## src/rtl/mips_defs.sv

```systemverilog
// -----------------------------------------------------------------------------
// mips_defs
// Shared definitions for the multi-cycle MIPS control unit:
//   - opcode / funct field values of the supported instructions
//   - FSM state codes (FETCH=0 .. WB=4)
//   - instruction class produced by the decoder
//   - packed bundle of datapath select signals
// -----------------------------------------------------------------------------
package mips_defs;

  // Opcode field ir[31:26]
  localparam logic [5:0] OP_RTYPE = 6'b000000;
  localparam logic [5:0] OP_ORI   = 6'b001101;
  localparam logic [5:0] OP_LW    = 6'b100011;
  localparam logic [5:0] OP_SW    = 6'b101011;
  localparam logic [5:0] OP_BEQ   = 6'b000100;
  localparam logic [5:0] OP_LUI   = 6'b001111;
  localparam logic [5:0] OP_JAL   = 6'b000011;

  // Funct field ir[5:0] for R-type
  localparam logic [5:0] FN_ADD = 6'b100000;
  localparam logic [5:0] FN_SUB = 6'b100010;
  localparam logic [5:0] FN_JR  = 6'b001000;

  // FSM state codes; 5..7 are unused encodings
  typedef enum logic [2:0] {
    S_FETCH  = 3'd0,
    S_DECODE = 3'd1,
    S_EXE    = 3'd2,
    S_MEM    = 3'd3,
    S_WB     = 3'd4
  } state_t;

  // Instruction class, drives the FSM path through EXE/MEM/WB
  typedef enum logic [3:0] {
    C_NOP,
    C_ILL,
    C_ADD,
    C_SUB,
    C_JR,
    C_ORI,
    C_LW,
    C_SW,
    C_BEQ,
    C_LUI,
    C_JAL
  } iclass_t;

  // Datapath select bundle (order matches the top-level output grouping)
  typedef struct packed {
    logic add;
    logic cin;
    logic aluop;
    logic lui;
    logic regc;
    logic wd;
    logic bsel;
    logic extop;
  } sel_t;

endpackage

```

## src/rtl/ctrl_decode.sv

```systemverilog
// -----------------------------------------------------------------------------
// ctrl_decode
// Purely combinational decode of the latched instruction word.
// Ports:
//   ir     in  32  latched instruction
//   iclass out     instruction class (nop / illegal / one per supported op)
//   sel    out     datapath select signals for that instruction
// -----------------------------------------------------------------------------
module ctrl_decode
  import mips_defs::*;
(
  input  logic [31:0] ir,
  output iclass_t     iclass,
  output sel_t        sel
);

  logic [5:0] opcode;
  logic [5:0] funct;

  assign opcode = ir[31:26];
  assign funct  = ir[5:0];

  always_comb begin
    // NOTE: every output gets a default before any branch, so no path can
    // leave a value unassigned and infer a latch.
    iclass = C_ILL;
    sel    = '0;

    // Only the all-zero word is a nop; other funct-0 R-types are illegal.
    if (ir == 32'h0) begin
      iclass = C_NOP;
    end else begin
      case (opcode)
        OP_RTYPE: begin
          case (funct)
            FN_ADD:  iclass = C_ADD;
            FN_SUB:  iclass = C_SUB;
            FN_JR:   iclass = C_JR;
            default: iclass = C_ILL;
          endcase
        end
        OP_ORI:  iclass = C_ORI;
        OP_LW:   iclass = C_LW;
        OP_SW:   iclass = C_SW;
        OP_BEQ:  iclass = C_BEQ;
        OP_LUI:  iclass = C_LUI;
        OP_JAL:  iclass = C_JAL;
        default: iclass = C_ILL;
      endcase
    end

    case (iclass)
      C_ADD: begin sel.regc = 1'b1; sel.add = 1'b1; end
      C_SUB: begin sel.regc = 1'b1; sel.add = 1'b1; sel.cin = 1'b1; end
      C_ORI: begin sel.bsel = 1'b1; sel.aluop = 1'b1; end
      C_LW:  begin sel.bsel = 1'b1; sel.extop = 1'b1; sel.add = 1'b1; sel.wd = 1'b1; end
      C_SW:  begin sel.bsel = 1'b1; sel.extop = 1'b1; sel.add = 1'b1; end
      C_BEQ: begin sel.add = 1'b1; sel.cin = 1'b1; end
      C_LUI: begin sel.bsel = 1'b1; sel.lui = 1'b1; end
      default: sel = '0;
    endcase
  end

endmodule

```

## src/rtl/multi_cycle_ctrl.sv

```systemverilog
// -----------------------------------------------------------------------------
// multi_cycle_ctrl
// Control unit of the multi-cycle MIPS core. Latches the fetched instruction
// into IR, sequences FETCH/DECODE/EXE/MEM/WB as a Moore FSM and raises every
// architectural write enable for exactly one cycle per instruction.
// Ports:
//   clk, reset (async, active low)
//   instr   in  32  instruction memory output for current pc
//   result  in   1  ALU equal flag (consumed directly by the NPC mux)
//   ir_out  out 32  latched instruction
//   pc_we, we, sw   out  PC / GRF / DM write enables
//   add, cin, aluop, lui, RegC, WD, Bsel, EXTop   out  datapath selects
//   beq, jal, jr    out  NPC source selects
//   state   out  3  current FSM state
//   illegal out  1  one-cycle pulse on unsupported encoding
//   retired out CNT_W  instructions completed since reset (wraps)
// -----------------------------------------------------------------------------
module multi_cycle_ctrl
  import mips_defs::*;
#(
  parameter int CNT_W = 32
) (
  input  logic             clk,
  input  logic             reset,
  input  logic [31:0]      instr,
  input  logic             result,
  output logic [31:0]      ir_out,
  output logic             pc_we,
  output logic             add,
  output logic             cin,
  output logic             aluop,
  output logic             lui,
  output logic             RegC,
  output logic             WD,
  output logic             Bsel,
  output logic             EXTop,
  output logic             beq,
  output logic             jal,
  output logic             jr,
  output logic             we,
  output logic             sw,
  output logic [2:0]       state,
  output logic             illegal,
  output logic [CNT_W-1:0] retired
);

  state_t           state_q, state_d;
  logic [31:0]      ir_q;
  logic [CNT_W-1:0] retired_q;

  iclass_t iclass;
  sel_t    dec_sel;
  sel_t    sel_c;
  logic    pc_we_c, we_c, sw_c, ill_c, beq_c, jal_c, jr_c;

  // The branch decision is made by the NPC mux from result and beq; the
  // control FSM is Moore and takes the same path whether or not it is taken.
  logic unused_result;
  assign unused_result = result;

  ctrl_decode u_decode (
    .ir     (ir_q),
    .iclass (iclass),
    .sel    (dec_sel)
  );

  always_ff @(posedge clk or negedge reset) begin
    if (!reset) begin
      state_q   <= S_FETCH;
      ir_q      <= '0;
      retired_q <= '0;
    end else begin
      // NOTE: sequential state uses non-blocking assignments so every
      // register samples pre-edge values, independent of statement order.
      state_q <= state_d;
      if (state_q == S_FETCH) ir_q <= instr;
      if (pc_we_c) retired_q <= retired_q + CNT_W'(1);
    end
  end

  always_comb begin
    state_d = S_FETCH;
    pc_we_c = 1'b0;
    we_c    = 1'b0;
    sw_c    = 1'b0;
    ill_c   = 1'b0;
    beq_c   = 1'b0;
    jal_c   = 1'b0;
    jr_c    = 1'b0;
    sel_c   = '0;

    case (state_q)
      S_FETCH: state_d = S_DECODE;

      S_DECODE: begin
        sel_c = dec_sel;
        if (iclass == C_NOP || iclass == C_ILL) begin
          pc_we_c = 1'b1;
          ill_c   = (iclass == C_ILL);
        end else if (iclass == C_JAL) begin
          state_d = S_WB;
        end else begin
          state_d = S_EXE;
        end
      end

      S_EXE: begin
        sel_c = dec_sel;
        case (iclass)
          C_BEQ:      begin pc_we_c = 1'b1; beq_c = 1'b1; end
          C_JR:       begin pc_we_c = 1'b1; jr_c  = 1'b1; end
          C_LW, C_SW: state_d = S_MEM;
          default:    state_d = S_WB;
        endcase
      end

      S_MEM: begin
        sel_c = dec_sel;
        if (iclass == C_SW) begin
          sw_c    = 1'b1;
          pc_we_c = 1'b1;
        end else begin
          state_d = S_WB;
        end
      end

      S_WB: begin
        sel_c   = dec_sel;
        we_c    = 1'b1;
        pc_we_c = 1'b1;
        jal_c   = (iclass == C_JAL);
      end

      // Unused encodings fall back to FETCH with everything deasserted.
      default: state_d = S_FETCH;
    endcase
  end

  // Enables are also qualified by reset so nothing can pulse while it is low,
  // even in the delta before the state register clears.
  assign pc_we   = pc_we_c & reset;
  assign we      = we_c    & reset;
  assign sw      = sw_c    & reset;
  assign illegal = ill_c   & reset;
  assign beq     = beq_c;
  assign jal     = jal_c;
  assign jr      = jr_c;

  assign {add, cin, aluop, lui, RegC, WD, Bsel, EXTop} = sel_c;

  assign ir_out  = ir_q;
  assign state   = state_q;
  assign retired = retired_q;

endmodule
```

## config.mk

```make
export PLATFORM = asap7
export DESIGN_NAME = multi_cycle_ctrl
export DESIGN_NICKNAME = d
export VERILOG_FILES = /design/src/rtl/mips_defs.sv /design/src/rtl/ctrl_decode.sv /design/src/rtl/multi_cycle_ctrl.sv
export SDC_FILE = /design/constraint.sdc
export NUM_CORES = 1
export LEC_CHECK = 0
export ABC_CLOCK_PERIOD_IN_PS = 310
export BUFFER_PORTS_ARGS = -buffer_cell BUFx2_ASAP7_75t_R
export CORE_MARGIN = 0.75
export CORE_UTILIZATION = 54
export CORNER = BC
export CTS_BUF_LIST = BUFx4_ASAP7_75t_R BUFx8_ASAP7_75t_R BUFx16f_ASAP7_75t_R
export CTS_CLUSTER_DIAMETER = 40
export DETAILED_ROUTE_END_ITERATION = 16
export PLACE_DENSITY = 0.82
export REMOVE_ABC_BUFFERS = 1
export SLEW_MARGIN = 40
export SYNTH_ARGS = -nofsm -noshare
export SYNTH_HDL_FRONTEND = slang
export SYNTH_SLANG_ARGS = --single-unit
```

## constraint.sdc

```tcl
# times in ps, capacitances in fF
create_clock -name clk -period 310 [get_ports clk]
set_input_delay 62 -clock clk [delete_from_list [all_inputs] [get_ports clk]]
set_output_delay 62 -clock clk [all_outputs]
set_load 0.5 [all_outputs]
```

; After elaboration in Yosys (flattened, before gate mapping)
; Cells that the tools add are included.
[totals]
out_inout_bits = 82
register_bits = 67
[op_classes]
eq_ne = 23
muxes = 30
add_sub_neg = 1
n_reduce_logical = 12
bitwise = 4
[ops]
columns = op, n
row1 = $add 32x1->32 const B, 1
row2 = $logic_not 32->1, 1
row3 = $pmux 4 s7, 1
row4 = $eq 6x6->1 const B, 4
row5 = $mux 1, 20
row6 = $eq 6x4->1 const B, 3
row7 = $eq 4x3->1 const B, 4
row8 = $eq 4x4->1 const B, 3
row9 = $pmux 3 s4, 1
row10 = $mux 3, 3
row11 = $pmux 3 s3, 1
row12 = $eq 4x2->1 const B, 2
row13 = $mux 8, 1
row14 = $reduce_or 2->1, 4
row15 = $reduce_or 4->1, 2
row16 = $eq 3x2->1 const B, 2
row17 = $eq 6x2->1 const B, 1
row18 = $eq 6x3->1 const B, 1
row19 = $logic_not 6->1, 1
row20 = $pmux 3 s2, 1
row21 = $reduce_or 5->1, 1
row22 = $and 1x1->1, 4
row23 = $eq 4x1->1 const B, 1
row24 = $logic_not 4->1, 1
row25 = 6 further kinds, 6

; Longest topological paths before layout
; Gate-level depths: netlist of run 1.
[depth]
word_depth = 9
ltp_mapped = 9

; Hierarchy
; Synthesis of run 1 repeated with hierarchy kept, for this count alone.
[hier_totals]
cells_unflattened = 395
area_unflattened_um2 = 54.456
[modules_own_cells]
columns = module, area_per_inst_um2, cells_per_inst, instances, seq_area_each_um2
row1 = multi_cycle_ctrl, 49.878, 346, 1, 25.398
row2 = ctrl_decode, 4.578, 49, 1, 0.000

; Worst setup path after synthesis of run 1
; Ideal clock, no wire load.
[synth_timing]
path_type = register to output
start = reg ir_q[31], in the netlist ir_out[31]
end = out pc_we
arrival_time_ps = 199.2
stages_incl_launch_ff = 8
slack_ps = 48.8
cell_sequence = DFFASRHQNx1 > AND3x2 > AND5x1 > AO21x1 > OR4x1 > AND2x2 > BUFx6f > NOR2x1
[synth_between]
elab_chain_cells = 8
elab_cells_between_ends = 22
classes_between = eq/ne: 10 / mux: 6 / bitwise: 1 / reduce/logical: 5
[synth_lines]
columns = element, line_no
row1 = "start, declared", multi_cycle_ctrl.sv:48  ; logic [31:0] ir_q;
row2 = "start signal, assigned", multi_cycle_ctrl.sv:76  ; if (state_q == S_FETCH) ir_q <= instr;
row3 = "$eq 6x2->1, or another cell as far along", ctrl_decode.sv:33  ; case (opcode)
row4 = $pmux 4 s7, ctrl_decode.sv:33
row5 = $mux 4 (*), ctrl_decode.sv:30  ; if (ir == 32'h0) begin
row6 = "$eq 4x3->1, or another cell as far along", multi_cycle_ctrl.sv:109  ; case (iclass)
row7 = $reduce_or 2->1 (no source line) or $logic_or 1x1->1 (tied branches), n/a
row8 = "$mux 1, on equally long branches", "multi_cycle_ctrl.sv:109, multi_cycle_ctrl.sv:97"
row9 = $pmux 1 s4 (*), multi_cycle_ctrl.sv:92  ; case (state_q)
row10 = $and 1x1->1 (*), multi_cycle_ctrl.sv:141  ; assign pc_we = pc_we_c & reset;
row11 = "end, declared", multi_cycle_ctrl.sv:28  ; output logic pc_we,
; Every way passes the cells marked *; elsewhere a longest branch is shown, timed or not.

; Worst setup path after layout of run 1
[layout_timing]
start = reg ir_q[28], in the netlist ir_out[28]
end = out Bsel
[layout_between]
elab_chain_cells = 7
elab_cells_between_ends = 17
classes_between = eq/ne: 10 / mux: 4 / reduce/logical: 3
[layout_lines]
columns = element, line_no
row1 = "$eq 6x2->1, or another cell as far along", ctrl_decode.sv:33
row2 = $pmux 4 s7, ctrl_decode.sv:33
row3 = $mux 4 (*), ctrl_decode.sv:30
row4 = $eq 4x3->1 or $eq 4x4->1 (tied branches), ctrl_decode.sv:52  ; case (iclass)
row5 = $reduce_or 4->1 (no source line) (*), n/a
row6 = $mux 1 (*), ctrl_decode.sv:52
row7 = $mux 8 (*), multi_cycle_ctrl.sv:92
row8 = "end, declared", multi_cycle_ctrl.sv:35  ; output logic Bsel,
; Marked as above.

==> summary.txt, run 1 <==
Outcome
  • Outcome: finished with violations
  • Failing checks: negative setup slack

Logic synthesis
  • Yosys synthesis warning count: 1
  • Seq cells post-synth: 67
  • Syn Inst Count: 377
  • Seq/Total Area, Yosys: 0.470
  • Adder-Cell Fraction of Synth Area: 0
  • Most common library cells after synthesis: 68 x INVx1, 67 x DFFASRHQNx1, 42 x NOR2x1
  • Post-synthesis xor/xnor area fraction: 0.0974
  • Synth area leaders: DFFASRHQNx1 47%, NOR2x1 6.8%, XNOR2x2 6.5%
  • Synth async-reset ratio: 1.00
  • Syn avg cell area: 0.143 µm²
  • Most frequent cell after synthesis: INVx1
  • Largest area contributor in the netlist: DFFASRHQNx1
  • Top FF cell, synth: DFFASRHQNx1
  • Area fraction in compound gates after synthesis: 0.0996
  • Simple-gate share of the synthesized area: 0.236
  • Netlist cell types: 35
  • Largest family of logic cells by synthesized area: simple AND/OR/NAND/NOR gates
  • Share of the synthesized area in the top cell type: 0.470
  • Synthesized cell area: 54.0 µm²

Setup path
  • Reg2reg start: ir_out[29]$_DFFE_PN0P_
  • Critical Path RT: 248 ps
  • Worst path cell trace: BUFx6f, BUFx6f, OR5x1, AND3x1, AND2x2, OR3x1, AOI21x1, BUFx3
  • Delay-heaviest family, CP: simple AND/OR/NAND/NOR gates
  • Setup crit end kind: output port
  • Crit path largest cell delay: 48 ps
  • FF-to-FF setup slack: 26 ps
  • Slowest cell on crit path: DFFASRHQNx1
  • Crit. Startpoint: ir_out[28]$_DFFE_PN0P_
  • Startpoint types: flip-flop
  • Crit path max fanout: 4
  • Reg2reg end: retired[29]$_DFFE_PN0P_
  • Worst EP arrival: 249 ps
  • Critical path's most frequent cell: BUFx6f
  • R2r worst-path depth: 9
  • Crit path buf inv count: 3
  • CP Class: reg -> out

Pwr
  • Pleak: 36.2 nW
  • Tot Pwr: 0.00176 W
  • PD cells: 24700 nW/µm²
  • Worst IR Drop VDD: 9.78 mV

Die
  • Core area: 97.1 µm²
  • Initial Util: 0.556
  • Die Wd: 11.5 µm
  • Die area: 132 µm²
  • Die height: 11.5 µm
  • I/O pin count: 117
  • Placement row count: 36

Timing
  • Worst slew pin tran: 136 ps
  • Final setup fails: 1
  • Fin. Hold Viols: 0
  • RSZ-0062 raised after global routing: true
  • Final TNS setup: -0.617 ps
  • Fin worst setup slack: -0.617 ps
  • Minimum clock period: 311 ps
  • Slew Limit Headroom: 0.576
  • Clk_skew: 3.23 ps
  • Fmax: 3220 MHz
  • Tcrit/Tclk final: 1.00
  • Max Slew Vio Count: 0

Clocking
  • CTS Hold Buffers Added: 0
  • Clock slew at reported path FFs: 17 ps
  • Clock buffer count from CTS: 9
  • Clk Latency, worst-skew pair: 47 ps
  • Clock Path Buffers: 2
  • Depth of the CTS H-tree: 3
  • CTS tree: done
  • Total clock sinks: 67
  • Clk Tree Root Cell: BUFx4

Finish
  • Nets: 624
  • N_diodes: 0
  • Number of fill cells: 523
  • Share of layout cells above drive strength 1: 0.395
  • Layout area overhead: 31.7%
  • Final Cell Area: 71.1 µm²

Global routing
  • GR Util All Layers: 0.100
  • Vias in the first global route: 3970
  • First-pass GRT wire length: 1.79 mm
  • Total gr overflow: 0
  • Largest net degree at the start of global routing: 59

Routing
  • Via count: 4114
  • Via-to-Cell Ratio: 6.19
  • Post-DRT Antenna Nets: 0
  • 1st-pass router iterations: 2
  • Drt drc: 0
  • Final WL: 1.09 mm
  • WL/cell: 1.64 µm
  • Number of DRC markers in iteration 0: 81

Worst hold path
  • Hold crit path type: in -> async

Placed design
  • Port bufs: 115
  • Placed inst area: 66.1 µm²
  • Detail Placement HPWL: 796 µm
  • Placer congestion estimate: 0.532

Flow run
  • Max-cap viol count: 0
per-layer routing:
| layer | wire length, µm | up-vias | track usage |
|---|---|---|---|
| M3 | 537 | 301 | 0.204 |
| M7 | 0 | - | 0 |
| M2 | 369 | 2191 | 0.218 |
| M4 | 138 | 59 | 0.0398 |
| M5 | 44 | 0 | 0.0329 |
| M6 | 0 | 0 | 0 |
| M1 | - | 1563 | - |
worst max path at each step:
| stage | to | slack (ps) | cells past startpoint |
|---|---|---|---|
| 2_1_floorplan | ir_out[23]$_DFFE_PN0P_ | 29 | 2 |
| 3_5_place_dp | Bsel | 23 | 8 |
| 3_3_place_gp | Bsel | 27 | 8 |
| 6_report | Bsel | -0.6 | 8 |
| 4_1_cts | Bsel | 0.5 | 8 |
| 5_1_grt | Bsel | -6 | 8 |
repair_timing:
item                                    CTS  global route
cloned                                    0             0
setup buffers                            25             7
resized for setup                         8             8
endpoints found under the setup margin    6             6
pin swaps                                11             9
layout make-up:
cell class	instances	area [µm²]	share of cell area
clock buffer	11	1.20	0.0168
clock inverter	4	0.321	0.00451
inverter	73	3.28	0.0461
multi-input combinational	218	24.0	0.337
sequential	67	25.4	0.357
tap	72	2.10	0.0295
tie	67	2.93	0.0412
timing repair buffer	153	11.9	0.168
registers in the layout (all words and copies together) (netlist names):
name	flops
ir_out	32
retired	32
state	3
kinds of logic (layout without fill, tap and decap cells):
kind of cell              after synthesis  count (layout)
DFF                                    67              67
xor gates and xnor gates               32              32
buffers and inverters                  91             241
AOI/OAI and AO/OA                      55              55
other                                   1              67
and+or+nand+nor                       131             131
where the power goes:
part	switching (W)	internal [W]
clock	0.000118	0.0000984
sequential	0.000106	0.000426
combinational	0.000489	0.000521
per-stage QoR:
step	hold WS, ps	util	instances	setup WS (ps)
3_5_place_dp	42.1	0.680	618	23.4
5_1_grt	17.8	0.733	665	-5.83
2_1_floorplan	40.9	-	425	29.0
4_1_cts	18.1	0.724	658	0.474
3_3_place_gp	41.6	0.680	618	27.0
6_report	18.7	0.733	665	-0.617
cells in the final DEF (no fill, tap or decap), types with 5 or more instances in the layout:
master,instances
BUFx2,111
INVx1,68
DFFASRHQNx1,67
TIEHIx1,67
NOR2x1,41
BUFx3,39
AO21x1,38
XNOR2x2,22
OR4x1,17
OR3x1,16
BUFx4,10
XNOR2x1,9
AND3x1,8
AND2x2,8
NAND2x1,7
INVx2,5
OA21x2,5
OR5x1,5
AND5x1,5
OR2x2,5
worst register-to-register path, stage by stage (launching register included):
cell,delay [ps]
DFFASRHQNx1,55
BUFx3,22
NOR2x1,8
OA211x2,22
OA21x2,19
OR4x2,35
BUFx3,18
AO211x2,30
OR5x1,42
XNOR2x2,21
Power figures use the tool's default switching activity.
==> inputs of run 2 (changes only) <==
--- a/config.mk
+++ b/config.mk
@@ -8,12 +8,12 @@
 export ABC_CLOCK_PERIOD_IN_PS = 310
 export BUFFER_PORTS_ARGS = -buffer_cell BUFx2_ASAP7_75t_R
 export CORE_MARGIN = 0.75
-export CORE_UTILIZATION = 54
+export CORE_UTILIZATION = 40
 export CORNER = BC
 export CTS_BUF_LIST = BUFx4_ASAP7_75t_R BUFx8_ASAP7_75t_R BUFx16f_ASAP7_75t_R
 export CTS_CLUSTER_DIAMETER = 40
 export DETAILED_ROUTE_END_ITERATION = 16
-export PLACE_DENSITY = 0.82
+export PLACE_DENSITY = 0.65
 export REMOVE_ABC_BUFFERS = 1
 export SLEW_MARGIN = 40
 export SYNTH_ARGS = -nofsm -noshare
==> run 2 against run 1 <==
- the flow now finishes without violations
- core utilization is 19 points lower
- global-route usage shrank 2.2 points
- first-iteration DRC count is 25% lower
- sequential power hardly changed
- via count shrank 1.7%
- design area shrank 0.39%
==> summary.txt, run 2 (synthesis results as in run 1) <==
Setup path
  • Critical Path RT: 248 ps (about the same)
  • Worst path cell trace: AND4x2, AND5x1, AND5x1, AND5x1, OAI22x1, AND3x1, BUFx3
  • Delay-heaviest family, CP: simple AND/OR/NAND/NOR gates
  • Crit path depth: 7 (-1)
  • Critical path's most frequent cell: AND5x1
  • CP Class: reg -> out
  • Setup crit end kind: output port
  • Crit path buf inv count: 1 (-2)
  • Reg2reg end: retired[29]$_DFFE_PN0P_
  • Worst EP arrival: 246 ps (-2 ps)
  • Setup crit end: illegal
  • Crit path largest cell delay: 44 ps (-4 ps)
  • R2r worst-path depth: 8 (-1)
  • FF-to-FF setup slack: 26 ps (about the same)
  • Reg2reg start: ir_out[31]$_DFFE_PN0P_
  • Startpoint types: flip-flop
  • Slowest cell on crit path: DFFASRHQNx1
  • Crit path max fanout: 2 (-2)
  • Crit. Startpoint: ir_out[4]$_DFFE_PN0P_

Clocking
  • Depth of the CTS H-tree: 3 (unchanged)
  • Total clock sinks: 67 (unchanged)
  • Clock Path Buffers: 2 (unchanged)
  • Clk Latency, worst-skew pair: 46 ps (about the same)
  • CTS tree: done
  • Clock slew at reported path FFs: 17 ps (about the same)
  • Clock buffer count from CTS: 9 (unchanged)
  • Clk Tree Root Cell: BUFx4

Timing
  • Fin. Hold Viols: 0 (unchanged)
  • Minimum clock period: 308 ps (-2.28 ps)
  • Fmax: 3240 MHz (+0.74%)
  • Final setup fails: 0 (-1)
  • Slew Limit Headroom: 0.773 (+0.197)
  • Tcrit/Tclk final: 0.995 (-0.00737)
  • Worst slew pin tran: 72.7 ps (-63.0 ps)
  • WHS: 23.9 ps (+5.25 ps)
  • Max Slew Vio Count: 0 (unchanged)
  • Clk_skew: 3.64 ps (+0.411 ps)
  • RSZ-0062 raised after global routing: true

Placed design
  • Placed inst area: 66.6 µm² (+0.79%)
  • Placer congestion estimate: 0.568 (+6.7%)
  • Port bufs: 115 (unchanged)
  • Detail Placement HPWL: 838 µm (+5.3%)

Die
  • I/O pin count: 117 (unchanged)
  • Core area: 132 µm² (+36%)
  • Die Wd: 13.1 µm (+14%)
  • Die area: 172 µm² (+30%)
  • Placement row count: 42 (+17%)
  • Die height: 13.1 µm (+14%)
  • Initial Util: 0.410 (-0.146)

Routing
  • M4 wire length: 125 µm (-9.4%)
  • Drt drc: 0 (unchanged)
  • Number of DRC markers in iteration 0: 61 (-25%)
  • Via count: 4044 (-1.7%)
  • 1st-pass router iterations: 4 (+2)
  • Post-DRT Antenna Nets: 0 (unchanged)
  • DRT M2 WL: 414 µm (+12%)
  • WL/cell: 1.63 µm (-0.77%)
  • M3 WL: 506 µm (-5.8%)
  • Final WL: 1.09 mm (+0.28%)
  • Via-to-Cell Ratio: 6.02 (-2.7%)

Global routing
  • Vias in the first global route: 3928 (-1.1%)
  • M4 GRT Util: 0.0370 (-0.00279)
  • Largest net degree at the start of global routing: 31 (-47%)
  • Gr busiest metal: M2
  • First-pass GRT wire length: 1.77 mm (-1.2%)
  • GR Util M2: 0.164 (-0.0534)
  • Total gr overflow: 0 (unchanged)
  • GR Util All Layers: 0.0785 (-0.0220)
  • Grt M3 use: 0.153 (-0.0513)

Finish
  • Final Cell Area: 70.9 µm² (-0.39%)
  • Commonest cells after routing, fill and taps aside: 111 x BUFx2, 68 x INVx1, 67 x DFFASRHQNx1, 67 x TIEHIx1, 42 x NOR2x1
  • Nets: 620 (-0.64%)
  • Layout area overhead: 31.2%
  • Commonest non-fill, non-tap cell in the layout: BUFx2
  • Share of layout cells above drive strength 1: 0.383 (-0.0120)
  • N_diodes: 0 (unchanged)

Pwr
  • Worst IR Drop VDD: 7.70 mV (-21%)
  • Pleak: 35.7 nW (-1.3%)
  • PD cells: 24600 nW/µm² (-0.30%)

Flow run
  • Max-cap viol count: 0 (unchanged)

Worst hold path
  • Hold crit path type: in -> async

Outcome
  • Outcome: completed
## run 2: cell types whose count changed in the layout (fill, tap and decap cells not counted), sizes merged
| cell | previous run | this run |
|---|---|---|
| INV | 77 | 74 |
| BUF | 164 | 162 |
## run 2: power by group
part           switching [W]  internal, W  leakage [nW]
Clock               0.000110     0.000129          1.36
Combinational       0.000475     0.000502          27.1
Sequential          0.000105     0.000426          7.31
Total               0.000690      0.00106          35.7
## run 2: metrics by stage
stage               power (W)   util  std cells  worst slack, ps  setup TNS (ps)
finish                0.00175  0.538        672             1.67               0
global route          0.00182  0.538        672            -5.86           -23.3
CTS                   0.00174  0.534        667           -0.895          -0.895
detailed placement    0.00142  0.506        632             18.0               0
global placement      0.00141  0.506        632             20.4               0
floorplan             0.00121      -        425             29.0               0
## run 2: worst min path at each step
stage | startpoint | cells after the start | end | slack, ps
after floorplan | retired[31]$_DFFE_PN0P_ | 2 | retired[31]$_DFFE_PN0P_ | 41
after global placement | retired[31]$_DFFE_PN0P_ | 2 | retired[31]$_DFFE_PN0P_ | 42
after detailed placement | retired[31]$_DFFE_PN0P_ | 2 | retired[31]$_DFFE_PN0P_ | 42
after CTS | reset | 1 | retired[6]$_DFFE_PN0P_ | 25
after global routing | reset | 1 | retired[5]$_DFFE_PN0P_ | 24
final | reset | 1 | retired[6]$_DFFE_PN0P_ | 24
## run 2: final cells by class
| type | count | area [µm²] |
|---|---|---|
| tap | 84 | 2.45 |
| clock inverter | 1 | 0.0875 |
| sequential | 67 | 25.4 |
| clock buffer | 13 | 1.62 |
| fill | 740 | 60.8 |
| tie | 67 | 2.93 |
| timing repair buffer | 149 | 11.6 |
| multi-input combinational | 218 | 23.4 |
| inverter | 73 | 3.28 |
## run 2: repair_timing
item,CTS,global route
hold buffers,0,0
setup buffers,21,5
gates resized for setup,3,6
setup endpoints to repair,6,5
pin swaps,9,8
## run 2: layer usage
metal  share of wire  vias to the layer above
M2              0.38                     2150
M3              0.46                      275
M6                 0                        0
M1                 -                     1555
M7                 0                        -
M5             0.043                        0
M4              0.11                       64
